$ cat src/rtl/stmt_lowerer_pkg.sv
// Shared types and constants for the sequential select encoder.
// Holds the FSM state encoding and the one-hot helper used for sel_onehot.
package stmt_lowerer_pkg;

  localparam int N_REQ_DEF = 4;
  localparam int CNT_W_DEF = 8;

  typedef enum logic [1:0] {
    IDLE = 2'd0,
    SCAN = 2'd1,
    HOLD = 2'd2
  } state_t;

  // Sized for the widest legal request vector (16 lines).
  function automatic logic [15:0] onehot_of(input logic [3:0] idx);
    return 16'(1) << idx;
  endfunction

endpackage

$ cat src/rtl/stmt_lowerer_rr_pick.sv
// Round-robin picker: first set bit of pend starting just after ptr, with wrap.
// Latency: combinational; backpressure: none (pure function of its inputs).
module stmt_lowerer_rr_pick #(
  parameter int N_REQ = 4,
  localparam int SEL_W = $clog2(N_REQ)
) (
  input  logic [N_REQ-1:0] pend,
  input  logic [SEL_W-1:0] ptr,
  output logic             found,
  output logic [SEL_W-1:0] g
);

  localparam logic [SEL_W:0] N_EXT = (SEL_W+1)'(N_REQ);

  logic [N_REQ-1:0] rot;
  logic [SEL_W:0]   base;
  logic [SEL_W:0]   idx;
  logic [SEL_W-1:0] off;

  always_comb begin
    rot   = '0;
    found = 1'b0;
    off   = '0;
    idx   = '0;
    g     = '0;
    base  = {1'b0, ptr} + (SEL_W+1)'(1);

    // rot[0] is the line right after ptr; base+i < 2*N_REQ so one subtract wraps it
    for (int i = 0; i < N_REQ; i++) begin
      idx = base + (SEL_W+1)'(i);
      if (idx >= N_EXT) idx = idx - N_EXT;
      rot[i] = pend[idx[SEL_W-1:0]];
    end

    for (int i = 0; i < N_REQ; i++) begin
      if (!found && rot[i]) begin
        found = 1'b1;
        off   = SEL_W'(i);
      end
    end

    idx = base + {1'b0, off};
    if (idx >= N_EXT) idx = idx - N_EXT;
    g = idx[SEL_W-1:0];
  end

endmodule

$ cat src/rtl/stmt_lowerer_seq_sel_encoder.sv
// Captures a request vector and emits one encoded sel per set bit in round-robin order.
// Latency: capture -> sel_valid in 2 cycles; sel held stable while sel_ready is low, no new capture until drained.
module stmt_lowerer_seq_sel_encoder
  import stmt_lowerer_pkg::*;
#(
  parameter int N_REQ = N_REQ_DEF,
  parameter int CNT_W = CNT_W_DEF,
  localparam int SEL_W = $clog2(N_REQ)
) (
  input  logic             clk,
  input  logic             rst,
  input  logic [N_REQ-1:0] req,
  input  logic             in_valid,
  output logic             in_ready,
  output logic [SEL_W-1:0] sel,
  output logic [N_REQ-1:0] sel_onehot,
  output logic             sel_valid,
  input  logic             sel_ready,
  output logic [CNT_W-1:0] drop_cnt
);

  state_t           state;
  state_t           state_nxt;
  logic [N_REQ-1:0] pend;
  logic [N_REQ-1:0] pend_rem;
  logic [SEL_W-1:0] ptr;
  logic             found;
  logic [SEL_W-1:0] g;

  stmt_lowerer_rr_pick #(.N_REQ(N_REQ)) u_pick (
    .pend  (pend),
    .ptr   (ptr),
    .found (found),
    .g     (g)
  );

  // sel_onehot marks the line being granted while in HOLD
  assign pend_rem = pend & ~sel_onehot;

  always_ff @(posedge clk) begin
    if (rst) state <= IDLE;
    else     state <= state_nxt;
  end

  always_comb begin
    state_nxt = state;
    case (state)
      IDLE: if (in_valid) state_nxt = SCAN;
      SCAN: state_nxt = found ? HOLD : IDLE;
      HOLD: if (sel_ready) state_nxt = (pend_rem != '0) ? SCAN : IDLE;
      default: state_nxt = IDLE;
    endcase
  end

  always_comb begin
    in_ready = (state == IDLE) && !rst;
  end

  always_ff @(posedge clk) begin
    if (rst) begin
      pend       <= '0;
      ptr        <= SEL_W'(N_REQ-1);
      sel        <= '0;
      sel_onehot <= '0;
      sel_valid  <= 1'b0;
      drop_cnt   <= '0;
    end else begin
      case (state)
        IDLE: if (in_valid) pend <= req;
        SCAN: begin
          if (!found) begin
            if (drop_cnt != {CNT_W{1'b1}}) drop_cnt <= drop_cnt + CNT_W'(1);
          end else begin
            sel        <= g;
            sel_onehot <= N_REQ'(onehot_of(4'(g)));
            sel_valid  <= 1'b1;
          end
        end
        HOLD: if (sel_ready) begin
          ptr        <= sel;
          pend       <= pend_rem;
          sel_valid  <= 1'b0;
          sel_onehot <= '0;
        end
        default: ;
      endcase
    end
  end

endmodule
$ cat config.mk
export PLATFORM = ihp-sg13g2
export DESIGN_NAME = stmt_lowerer_seq_sel_encoder
export DESIGN_NICKNAME = d
export VERILOG_FILES = /design/src/rtl/stmt_lowerer_pkg.sv /design/src/rtl/stmt_lowerer_rr_pick.sv /design/src/rtl/stmt_lowerer_seq_sel_encoder.sv
export SDC_FILE = /design/constraint.sdc
export NUM_CORES = 1
export LEC_CHECK = 0
export BUFFER_PORTS_ARGS = -buffer_cell sg13g2_buf_2
export CORE_MARGIN = 22
export CORE_UTILIZATION = 45
export CTS_CLUSTER_SIZE = 5
export DETAILED_ROUTE_END_ITERATION = 16
export GPL_ROUTABILITY_DRIVEN = 0
export PLACE_DENSITY = 0.71
export REMOVE_ABC_BUFFERS = 1
export SYNTH_ARGS = -nofsm -noshare
export SYNTH_HDL_FRONTEND = slang
export SYNTH_SLANG_ARGS = --single-unit
$ cat constraint.sdc
create_clock -name clk -period 1.7 [get_ports clk]
set_clock_uncertainty 0.05 [all_clocks]
set_input_delay 0.255 -clock clk [delete_from_list [all_inputs] [get_ports clk]]
set_output_delay 0.255 -clock clk [all_outputs]
set_load 0.01 [all_outputs]
# After elaboration in Yosys (flattened, before gate mapping)
# Cells that the tools add are included.
# W data, S select, Z words.
# totals
reg_bits	23
input_bits	8
out_inout_bits	16
wordCells	89
# op_classes
add_sub_neg	11
order_cmp	9
eq_ne	6
shift	1
mux	34
bitwise_logic	3
reduce_logical	18
# ops
op	n
$mux W2	10
$mux W4	4
$pmux W4 S2	2
$ge A3 B3 Y1 const B	5
$lt A2 B3 Y1 const B	4
$mux W1	12
$sub A2 B1 Y2 const B	5
$reduce_and A3 Y1	3
$add A8 B1 Y8 const B	1
$bmux W1 S2	4
$ne A8 B8 Y1 const B	1
$add A3 B2 Y3 const B	2
$ne A2 B2 Y1 const B	3
$pmux W2 S3	1
$reduce_and A2 Y1	3
$and A4 B4 Y4	1
$logic_and A1 B1 Y1	4
$logic_not A1 Y1	4
$not A4 Y4	1
$reduce_bool A2 Y1	2
$reduce_bool A4 Y1	1
$shl A1 B2 Y4 const A	1
$add A2 B1 Y3 const B	1
$add A3 B1 Y3 const B	1
other kinds (6)	6

# Longest topological paths before layout
# Gate-level depths: netlist of run 1.
# depth
word_depth	21
ltp_mapped	6
mapped_depth_nobuf	5

# By module
# From an unflattened synthesis of run 1, not the netlist that was laid out.
# unflattened
cells_unflattened	153
area_unflattened_um2	2340.5
# by_module_without_submodules
module	n_inst	cells_per_inst	area_each_um2	seq_area_each_um2
stmt_lowerer_seq_sel_encoder	1	133	2153.7	1126.7
stmt_lowerer_rr_pick	1	20	186.8	0.0

# Least setup slack after synthesis of run 1
# Ideal clock, no wire load.
# synth_path
path_kind	register to register
startpoint	register pend[2]
endpoint	register drop_cnt[6]
setup_time_ns	0.126
arrival_ns	1.031
required_time_ns	1.524
path_slack_ns	0.493
stages_incl_launch_ff	7
n_path_buf	1
period_less_slack_ns	1.207
path_cell_list	dfrbpq_1 > buf_8 > or4_1 > nor4_2 > nor2b_2 > and4_1 > nor3_1
# synth_via
elab_chain_cells	14
word_cells_on_any_way	20
cone_classes	mux: 12; bitwise: 1; reduce/logical: 7
# synth_rtl
item	line_no	source
start, declared	stmt_lowerer_seq_sel_encoder.sv:24	logic [N_REQ-1:0] pend;
start signal, assigned	stmt_lowerer_seq_sel_encoder.sv:69	IDLE: if (in_valid) pend <= req;
start signal, assigned	stmt_lowerer_seq_sel_encoder.sv:81	pend <= pend_rem;
$bmux W1 S2	stmt_lowerer_rr_pick.sv:32	rot[i] = pend[idx[SEL_W-1:0]];
$mux W1 (implied by the code)	stmt_lowerer_rr_pick.sv:32	
$mux W1	stmt_lowerer_rr_pick.sv:36	if (!found && rot[i]) begin
$logic_not A1 Y1	stmt_lowerer_rr_pick.sv:36	
$logic_and A1 B1 Y1	stmt_lowerer_rr_pick.sv:36	
$mux W1	stmt_lowerer_rr_pick.sv:36	
$logic_not A1 Y1	stmt_lowerer_rr_pick.sv:36	
$logic_and A1 B1 Y1	stmt_lowerer_rr_pick.sv:36	
$mux W1	stmt_lowerer_rr_pick.sv:36	
$logic_not A1 Y1	stmt_lowerer_rr_pick.sv:36	
$logic_and A1 B1 Y1	stmt_lowerer_rr_pick.sv:36	
$mux W1 *	stmt_lowerer_rr_pick.sv:36	
$not A1 Y1 (no line) *	--	
$reduce_and A3 Y1 (no line) *	--	
end signal, assigned	stmt_lowerer_seq_sel_encoder.sv:72	if (drop_cnt != {CNT_W{1'b1}}) drop_cnt <= drop_cnt + CNT_W'(1);
end, declared	stmt_lowerer_seq_sel_encoder.sv:19	output logic [CNT_W-1:0] drop_cnt
# Mark *: on every way between the ends. The rest lies on a longest branch, timed or not. The select of a mux whose other input is x is not followed.
# A chain may end at the register's enable or synchronous reset.

# Worst setup path in the final report of run 1
# layout_path
startpoint	register pend[3]
endpoint	register drop_cnt[7]
# Same word-level chain as after synthesis.

==> results of run 1 <==
-- Yosys cell counts --
library cell  number  area share, %
and2_1             2           0.78
o21ai_1           16            6.2
a21oi_1           16            6.2
nand2_1           13            4.0
tiehi              1           0.31
nand3b_1           3            1.6
buf_1              5            1.6
inv_1              5            1.2
mux2_1             1           0.78
a22oi_1            4            1.9
and3_1             1           0.54
dfrbpq_1          23             48
buf_8              1            1.0
nor3_1             8            3.1
or4_1              1           0.62
or2_1              5            1.9
nor2b_2            1           0.54
and4_1             3            1.9
nor2b_1            8            3.1
nor2_1            11            3.4
nor4_1             1           0.47
xor2_1             1           0.62
nand2b_1          10            3.9
a21o_1             1           0.54
nor4_2             1           0.93
nand3_1            8            3.1
nand4_1            3            1.4
-- cell type report --
type,instances,area (um2)
clock inverters,1,5.44
repair buffers,30,259
multi-input cells,118,1110
flip-flops and latches,23,1130
fillers,289,2100
inverters,5,27.2
tie cells,23,167
clock buffers,5,72.6
-- registers in the layout, summed over array words and instances, names as in the netlist --
name and cells:
drop_cnt 8, pend 4, sel_onehot 4, ptr 2
sel 2, state 2, sel_valid 1
-- worst register-to-register path: stages, from the launching register on --
cell and delay (ns):
dfrbpq_1 0.21, or4_1 0.28, nor4_2 0.23, nor2b_2 0.21, nand3_1 0.12, a21oi_1 0.10
-- cell families (layout without fill, tap and decap cells) --
| logic type | after synthesis | in the layout | synth area share, % |
|---|---|---|---|
| compound gates | 37 | 37 | 14.8 |
| flops | 23 | 23 | 48.3 |
| other cells | 1 | 23 | 0.311 |
| simple gates | 79 | 79 | 31.4 |
| buf+inv | 11 | 41 | 3.73 |
| xor+xnor | 1 | 1 | 0.622 |
| mux | 1 | 1 | 0.778 |
-- per-stage QoR --
| stage | util, % | hold slack, ns | setup slack [ns] | power [mW] |
|---|---|---|---|---|
| finish | 56.9 | 0.173 | 0.387 | 1.10 |
| detailed placement | 55.3 | 0.252 | 0.400 | 0.886 |
| global route | 56.9 | 0.170 | 0.282 | 1.15 |
| floorplan | - | 0.246 | 0.445 | 0.845 |
| global placement | 55.3 | 0.239 | 0.443 | 0.884 |
| CTS | 56.9 | 0.169 | 0.385 | 1.11 |
-- cell usage in the layout, fill, tap and decap left out, types with 6 or more instances in the layout --
cell type / netlist / layout
dfrbpq_1: 23 / 23
buf_1: 5 / 7
nand3_1: 8 / 8
a21oi_1: 16 / 16
o21ai_1: 16 / 16
buf_2: 0 / 23
nand2b_1: 10 / 10
nor2_1: 11 / 11
nor3_1: 8 / 8
tiehi: 1 / 23
nor2b_1: 8 / 8
inv_1: 5 / 6
nand2_1: 13 / 13
-- power by group --
part           switching (mW)  internal (mW)  total, mW
registers              0.0118          0.750      0.762
clock network           0.115          0.110      0.225
logic                  0.0676         0.0490      0.117
total                   0.194          0.909       1.10
-- layer usage --
metal / vias to the layer above / track usage, % / share of wire (%)
Metal1: 633 / - / -
Metal2: 514 / 11.8 / 53
Metal3: 28 / 7.29 / 45
Metal4: 0 / 0 / 2.0
Metal5: - / 0 / 0
-- worst min-delay path by stage --
stage	startpoint	endpoint	slack [ns]	cells past startpoint
floorplan	sel_valid	sel_valid	0.25	2
global placement	sel_valid	sel_valid	0.24	2
detailed placement	sel_valid	sel_valid	0.25	2
CTS	rst	sel[1]	0.17	2
global route	rst	sel[1]	0.17	2
finish	rst	sel[1]	0.17	2
==> qor.yml, run 1 <==
outcome:
  outcome: "finished, final reports clean"
sta:
  fin_tns_setup_ns: 0
  worst_pin_slew_ns: 0.281
  slew_headroom_pct: 88.8
  setup_viol: 0
  drv_fanout: 0
  rsz0062_at_grt: "no"
  hold_viol: 0
  slew_violations: 0
  fmax_ghz: 0.762
  fin_crit_sh_pct: 77.2
  period_minus_slack_ns: 1.31
placed_design:
  dpl_cell_area_um2: 2690
  dp.cells: 199
  hpwlAfterDp_um: 3530
  numPortBuffers: 23
power_and_ir_drop:
  ir_worst_vdd_mv: 2.78
  p_per_area_nw_per_um2: 398
  leakage_nw: 139
synth:
  yosysWarnings: 1
  netlist_area_um2: 2330
  synthCells: 153
  ys_ff_latch: 23
  seq_area_frac_synth_pct: 48.3
  avgSynthCellArea_um2: 15.3
  ys_types: 27
cells_and_area:
  final_cells: 205
  fin_nets: 214
  area_growth_pct: 18.7
  final_area_um2: 2770
  n_antenna_cell: 0
  drive_gt1_share_pct: 14.6
critical_path:
  critPathLaunch: "pend[3]"
  slowest_stage: "or4_1"
  path_cells: "or4_1 > nor4_2 > nor2b_2 > nand3_1 > a21oi_1"
  worstRegToRegCells: 5
  crit_type: "reg -> reg"
  endpoint_kind: "flip-flop"
  critPathCapture: "drop_cnt[7]"
  crit_arrival_ns: 1.33
  r2r_start: "pend[3]"
  cp_max_fo: 5
  r2r-end: "drop_cnt[7]"
  crit_family: "simple AND/OR/NAND/NOR gates"
  required_ns: 1.71
  cp.depth: 5
  critPathBufInv: 0
  critPathMaxStageDelay_ns: 0.28
  startpoint_type: "flip-flop"
  reg2reg_slack_ns: 0.39
floorplan:
  rows: 18
  io_pins: 24
  die_area_um2: 13500
  taps: 0
  die_height_um: 116
  initial_core_util_pct: 47.9
  die_w_um: 116
  coreArea_um2: 4870
route:
  dr_wl_metal4_um: 87
  via_per_inst: 5.73
  antenna_left: 0
  wl_metal3_um: 1980
  vias: 1175
  drc: 0
  wire_per_inst_um: 21.4
  finalWirelength_um: 4380
  wl_metal2_um: 2310
  firstDrtPassIters: 4
  drt-initial-drc-count: 70
worst_hold_path:
  hold_class: "in -> reg"
clock_tree:
  cts_setup_buffers: 0
  cts_tree: "built"
  clk_pin_slew_ns: 0.04
  clock_path_buffers: 2
  cts-root-buf: "buf_4"
  cts.sinks: 23
  cts_resized: 0
  clk-insertion-delay-late_ns: 0.19
  cts_buffers: 5
  cts_hold_buf: 0
  htree_levels: 2
global_route:
  grt_max_degree: 9
  grt_pass1_wl_um: 6850
  grt_pass1_vias: 1117
  grt_usage_pct: 4.63
  gr-total-overflow: 0
  antenna_found_initial: 0
job:
  drv_cap: 0
(Power assumes the default switching activity.)
==> run 2, diff against run 1 <==
- PLACE_DENSITY: 0.71 -> 0.74
- clock period: 1.7 -> 1.15 ns (I/O delays scaled with it)
==> run 2 against run 1 <==
Sequential power rose by 47%. Sequential share of layout area fell by 1.6 points. Final cell count is 6.3% higher.
==> qor.yml, run 2 (synthesis gave the netlist of run 1 again) <==
sta:
  setup_viol: 0  # unchanged
  fin_ws_ns: 0.0495  # -0.337 ns
  fin_crit_sh_pct: 95.7  # +18 points
  slew_violations: 0  # unchanged
  rsz0062_at_grt: "yes"
  fmax_ghz: 0.909  # +19%
  period_minus_slack_ns: 1.10  # -0.213 ns
  worst_pin_slew_ns: 0.252  # -0.0285 ns
  drv_fanout: 0  # unchanged
  hold_viol: 0  # unchanged
  fin_tns_setup_ns: 0  # unchanged
  slew_headroom_pct: 89.9  # +1.1 points
route:
  drc: 0  # unchanged
  firstDrtPassIters: 4  # unchanged
  vias: 1206  # +2.6%
  via_per_inst: 5.53  # -3.5%
  wire_per_inst_um: 21.3  # -0.46%
  antenna_left: 0  # unchanged
  drt-initial-drc-count: 67  # -4.3%
  finalWirelength_um: 4630  # +5.8%
cells_and_area:
  final_cells: 218  # +6.3%
  mostFrequentLayoutCell: "buf_2"
  n_antenna_cell: 0  # unchanged
  final.fill_count: 277  # -4.2%
  fin_nets: 227  # +6.1%
  largest_reg_flops: 8  # unchanged
  final_cell_mix: "31 x buf_2, 23 x tiehi, 22 x dfrbpq_1"
  largestRegisters: "drop_cnt x8, pend x4, sel_onehot x4"
  drive_gt1_share_pct: 18.8  # +4.2 points
  area_growth_pct: 23.9
  largest-register: "drop_cnt"
  post-route-util_pct: 59.4  # +2.5 points
global_route:
  gr-total-overflow: 0  # unchanged
  grt_pass1_vias: 1182  # +5.8%
  grt_pass1_wl_um: 7120  # +4.0%
  grt_max_degree: 9  # unchanged
  grt_usage_pct: 4.75  # +0.12 points
  antenna_found_initial: 0  # unchanged
power_and_ir_drop:
  leakage_nw: 135  # -2.9%
  sw_frac_of_total_pct: 18.0  # +0.46 points
  switchingPower_mw: 0.299  # +54%
  p_per_area_nw_per_um2: 574  # +44%
  comb_power_share_pct: 12.0  # +1.4 points
  power_frac_clock_pct: 20.4  # about the same
  p_total_mw: 1.66  # +50%
  p_int_mw: 1.36  # +50%
  seq_power_share_pct: 67.6  # -1.5 points
  ir_worst_vdd_mv: 8.86  # +220%
job:
  drv_cap: 0  # unchanged
placed_design:
  dp.cells: 211  # +6.0%
  post-place-ws_ns: -0.0112  # -0.411 ns
  hpwlAfterDp_um: 3720  # +5.5%
  numPortBuffers: 23  # unchanged
clock_tree:
  cts_buffers: 5  # unchanged
  cts.sinks: 23  # unchanged
  clk_pin_slew_ns: 0.05  # about the same
  htree_levels: 2  # unchanged
  clock_path_buffers: 2  # unchanged
  cts_hold_buf: 0  # unchanged
  cts_tree: "built"
  cts-root-buf: "buf_4"
  clk-insertion-delay-late_ns: 0.19  # about the same
critical_path:
  crit_arrival_ns: 1.13  # -0.20 ns
  reg2reg_slack_ns: 0.05  # -0.34 ns
  worstRegToRegCells: 5  # unchanged
  critPathMaxStageDelay_ns: 0.23  # -0.05 ns
  crit_type: "reg -> reg"
  startpoint_type: "flip-flop"
  required_ns: 1.18  # -0.53 ns
  slowest_stage: "or4_1"
  endpoint_kind: "flip-flop"
  cp_max_fo: 5  # unchanged
  path_cells: "or4_1 > nor4_2 > nor2b_2 > and4_1 > nor3_1"
worst_hold_path:
  hold_class: "in -> reg"
  hold_depth: 3  # +1
floorplan:
  coreArea_um2: 4870  # unchanged
  die_height_um: 116  # unchanged
  die_area_um2: 13500  # unchanged
  die_w_um: 116  # unchanged
  io_pins: 24  # unchanged
  rows: 18  # unchanged
  initial_core_util_pct: 47.9  # unchanged
  taps: 0  # unchanged
outcome:
  outcome: "finished, final reports clean"
## run 2: cell types whose count changed in the layout (fill, tap and decap cells not counted)
cell	delta
buf_2	+8
nor2b_2	+1
nand2b_2	+1
nor2b_1	-1
buf_1	+5
dfrbpq_1	-1
dfrbpq_2	+1
nand2b_1	-1
## run 2: power by group through the flow
stage | clock (mW) | sequential, mW | combinational (mW)
final | 0.339 | 1.12 | 0.199
after global routing | 0.374 | 1.12 | 0.220
after CTS | 0.345 | 1.12 | 0.189
after detailed placement | 0 | 1.13 | 0.187
after global placement | 0 | 1.13 | 0.182
after floorplan | 0 | 1.15 | 0.103
## run 2: final cells by class
| cell class | instances | area (um2) | area share, % |
|---|---|---|---|
| flip-flops and latches | 23 | 1130 | 39.0 |
| multi-input cells | 118 | 1120 | 38.8 |
| repair buffers | 43 | 368 | 12.7 |
| clock inverters | 1 | 5.44 | 0.188 |
| clock buffers | 5 | 72.6 | 2.51 |
| inverters | 5 | 27.2 | 0.942 |
| tie cells | 23 | 167 | 5.78 |
## run 2: through the flow
stage	hold WS, ns	instance area [um2]
after floorplan	0.175	2430
final	0.149	2890
after global routing	0.136	2890
after CTS	0.140	2860
after detailed placement	0.242	2780
after global placement	0.242	2780
## run 2: repair_timing
item,4_1_cts,5_1_grt
gates cloned,0,0
setup endpoints to repair,2,9
setup buffers,1,0
pin swaps,0,4
gates resized for setup,0,11
## run 2: final timing paths
kind / start / endpoint
worst max-delay path: pend[2] / drop_cnt[6]
worst min-delay path: req[3] / pend[3]
worst max register to register: pend[2] / drop_cnt[6]
worst min register to register: sel_valid / sel_valid
## run 2: worst max-delay path, delay by kind of cell (launching register included)
family / cells / cell delay [ns]
flops: 1 / 0.18
simple gates: 5 / 0.75
## run 2: per-layer routing
layer / global-route usage (%) / vias to the layer above / wire (um)
Metal1: - / 658 / -
Metal2: 12.2 / 527 / 2530
Metal3: 7.31 / 21 / 2010
Metal4: 0.139 / 0 / 93
Metal5: 0 / - / 0
==> run 3, diff against run 2 <==
- CTS_BUF_LIST: not set -> sg13g2_buf_16
==> run 3 against run 2 <==
Register-to-register slack about the same. Routed wire length fell by 0.24%. First-iteration DRC count unchanged. Cell area rose by 5.5%. Clock power grew to 2.6 times the previous value. Hold slack gained 0.059 ns. Worst setup slack better by 0.0073 ns. Clock-buffer cell count stayed put. Via count up 0.25%. Sequential power about the same. Largest cell class unchanged. Highest routed layer unchanged.
==> qor.yml, run 3 (synthesis gave the netlist of run 1 again) <==
clock_tree:
  clk_pin_slew_ns: 0.02  # -0.03 ns
  cts.sinks: 23  # unchanged
  htree_levels: 2  # unchanged
  cts_tree: "built"
  cts_buffers: 5  # unchanged
  clock_path_buffers: 2  # unchanged
  clk-insertion-delay-late_ns: 0.13  # -0.06 ns
  cts-root-buf: "buf_16"
power_and_ir_drop:
  comb_power_share_pct: 9.2  # -2.8 points
  sw_frac_of_total_pct: 16.6  # -1.5 points
  switchingPower_mw: 0.365  # +22%
  ir_worst_vdd_mv: 8.36  # -5.6%
  p_int_mw: 1.84  # +35%
  seq_power_share_pct: 51.1  # -16 points
  p_per_area_nw_per_um2: 723  # +26%
  leakage_nw: 129  # -4.3%
  power_frac_clock_pct: 39.7  # +19 points
sta:
  setup_viol: 0  # unchanged
  fin_ws_ns: 0.0567  # +0.00728 ns
  fin_crit_sh_pct: 95.1  # -0.63 points
  fin_tns_setup_ns: 0  # unchanged
  slew_headroom_pct: 89.9  # about the same
  drv_fanout: 0  # unchanged
  slew_violations: 0  # unchanged
  period_minus_slack_ns: 1.09  # -0.00728 ns
  worst_pin_slew_ns: 0.253  # +0.000652 ns
  hold_viol: 0  # unchanged
  rsz0062_at_grt: "yes"
  fmax_ghz: 0.915  # +0.67%
floorplan:
  io_pins: 24  # unchanged
  initial_core_util_pct: 47.9  # unchanged
  die_w_um: 116  # unchanged
  die_height_um: 116  # unchanged
  taps: 0  # unchanged
  rows: 18  # unchanged
  die_area_um2: 13500  # unchanged
  coreArea_um2: 4870  # unchanged
cells_and_area:
  n_antenna_cell: 0  # unchanged
  largest-register: "drop_cnt"
  final.fill_count: 267  # -3.6%
  final_cell_mix: "30 x buf_2, 23 x tiehi, 22 x dfrbpq_1"
  largestRegisters: "drop_cnt x8, pend x4, sel_onehot x4"
  final_cells: 219  # +0.46%
  fin_nets: 228  # +0.44%
  drive_gt1_share_pct: 18.3  # -0.54 points
  area_growth_pct: 30.7
  largest_reg_flops: 8  # unchanged
  mostFrequentLayoutCell: "buf_2"
  post-route-util_pct: 62.7  # +3.3 points
route:
  drc: 0  # unchanged
  firstDrtPassIters: 4  # unchanged
  drt-initial-drc-count: 67  # unchanged
  finalWirelength_um: 4620  # -0.24%
  vias: 1209  # +0.25%
  antenna_left: 0  # unchanged
  via_per_inst: 5.52  # -0.21%
  wire_per_inst_um: 21.1  # -0.69%
global_route:
  grt_pass1_vias: 1174  # -0.68%
  grt_pass1_wl_um: 7160  # +0.62%
  grt_usage_pct: 4.75  # -0.0075 points
  gr-total-overflow: 0  # unchanged
  grt_max_degree: 9  # unchanged
  antenna_found_initial: 0  # unchanged
worst_hold_path:
  hold_class: "in -> reg"
  hold_depth: 3  # unchanged
critical_path:
  crit_arrival_ns: 1.05  # -0.08 ns
  worstRegToRegCells: 5  # unchanged
  cp_max_fo: 5  # unchanged
  required_ns: 1.11  # -0.07 ns
  startpoint_type: "flip-flop"
  crit_type: "reg -> reg"
  endpoint_kind: "flip-flop"
placed_design:
  post-place-ws_ns: -0.0112  # unchanged
  dp.cells: 211  # unchanged
  hpwlAfterDp_um: 3720  # unchanged
  numPortBuffers: 23  # unchanged
outcome:
  outcome: "finished, final reports clean"
job:
  drv_cap: 0  # unchanged
==> run 3: cell count changes in the layout (fill, tap and decap cells not counted), sizes merged <==
cell and delta:
buf +1
==> run 3: stage by stage <==
stage | hold slack, ns | cell area [um2] | total power [mW]
after floorplan | 0.175 | 2430 | 1.25
after global placement | 0.242 | 2780 | 1.32
after detailed placement | 0.242 | 2780 | 1.32
after CTS | 0.201 | 3020 | 2.20
after global routing | 0.208 | 3050 | 2.27
final | 0.208 | 3050 | 2.21
==> run 3: what timing repair did <==
action                                  CTS  global route
hold buffers                              0             0
setup buffers                             1             1
resized for setup                         0            10
endpoints found under the setup margin    2             9
gates cloned                              0             0
pin swaps                                 0             4
==> run 3: per-layer routing <==
layer   wire length, um  vias up  GRT usage (%)
Metal1                -      663              -
Metal2             2560      525           12.4
Metal3             1970       21           7.16
Metal4               94        0         0.0697
Metal5                0        -              0
==> run 3: worst max-delay path: stages (launching register included) <==
cell and delay, ns:
dfrbpq_1 0.17, or4_1 0.23, nor4_2 0.12, nor2b_2 0.19, and4_1 0.18, nor3_1 0.03
==> run 3: final timing paths <==
kind | start | slack (ns) | end
min | req[3] | 0.21 | pend[3]
max | pend[2] | 0.06 | drop_cnt[6]
min reg2reg | sel_valid | 0.25 | sel_valid
max reg2reg | pend[2] | 0.06 | drop_cnt[6]
==> run 3: final cells by class <==
cell class | count | area (um2) | area share [%]
flip-flops and latches | 23 | 1130 | 37.0
clock inverters | 1 | 5.44 | 0.178
repair buffers | 44 | 374 | 12.3
inverters | 5 | 27.2 | 0.892
tie cells | 23 | 167 | 5.47
clock buffers | 5 | 227 | 7.44
multi-input cells | 118 | 1120 | 36.8
==> run 3: power by group through the flow <==
| stage | registers [mW] | logic (mW) | clock network (mW) |
|---|---|---|---|
| final | 1.13 | 0.202 | 0.876 |
| after global routing | 1.13 | 0.223 | 0.915 |
| after CTS | 1.13 | 0.189 | 0.886 |
| after detailed placement | 1.13 | 0.187 | 0 |
| after global placement | 1.13 | 0.182 | 0 |
| after floorplan | 1.15 | 0.103 | 0 |
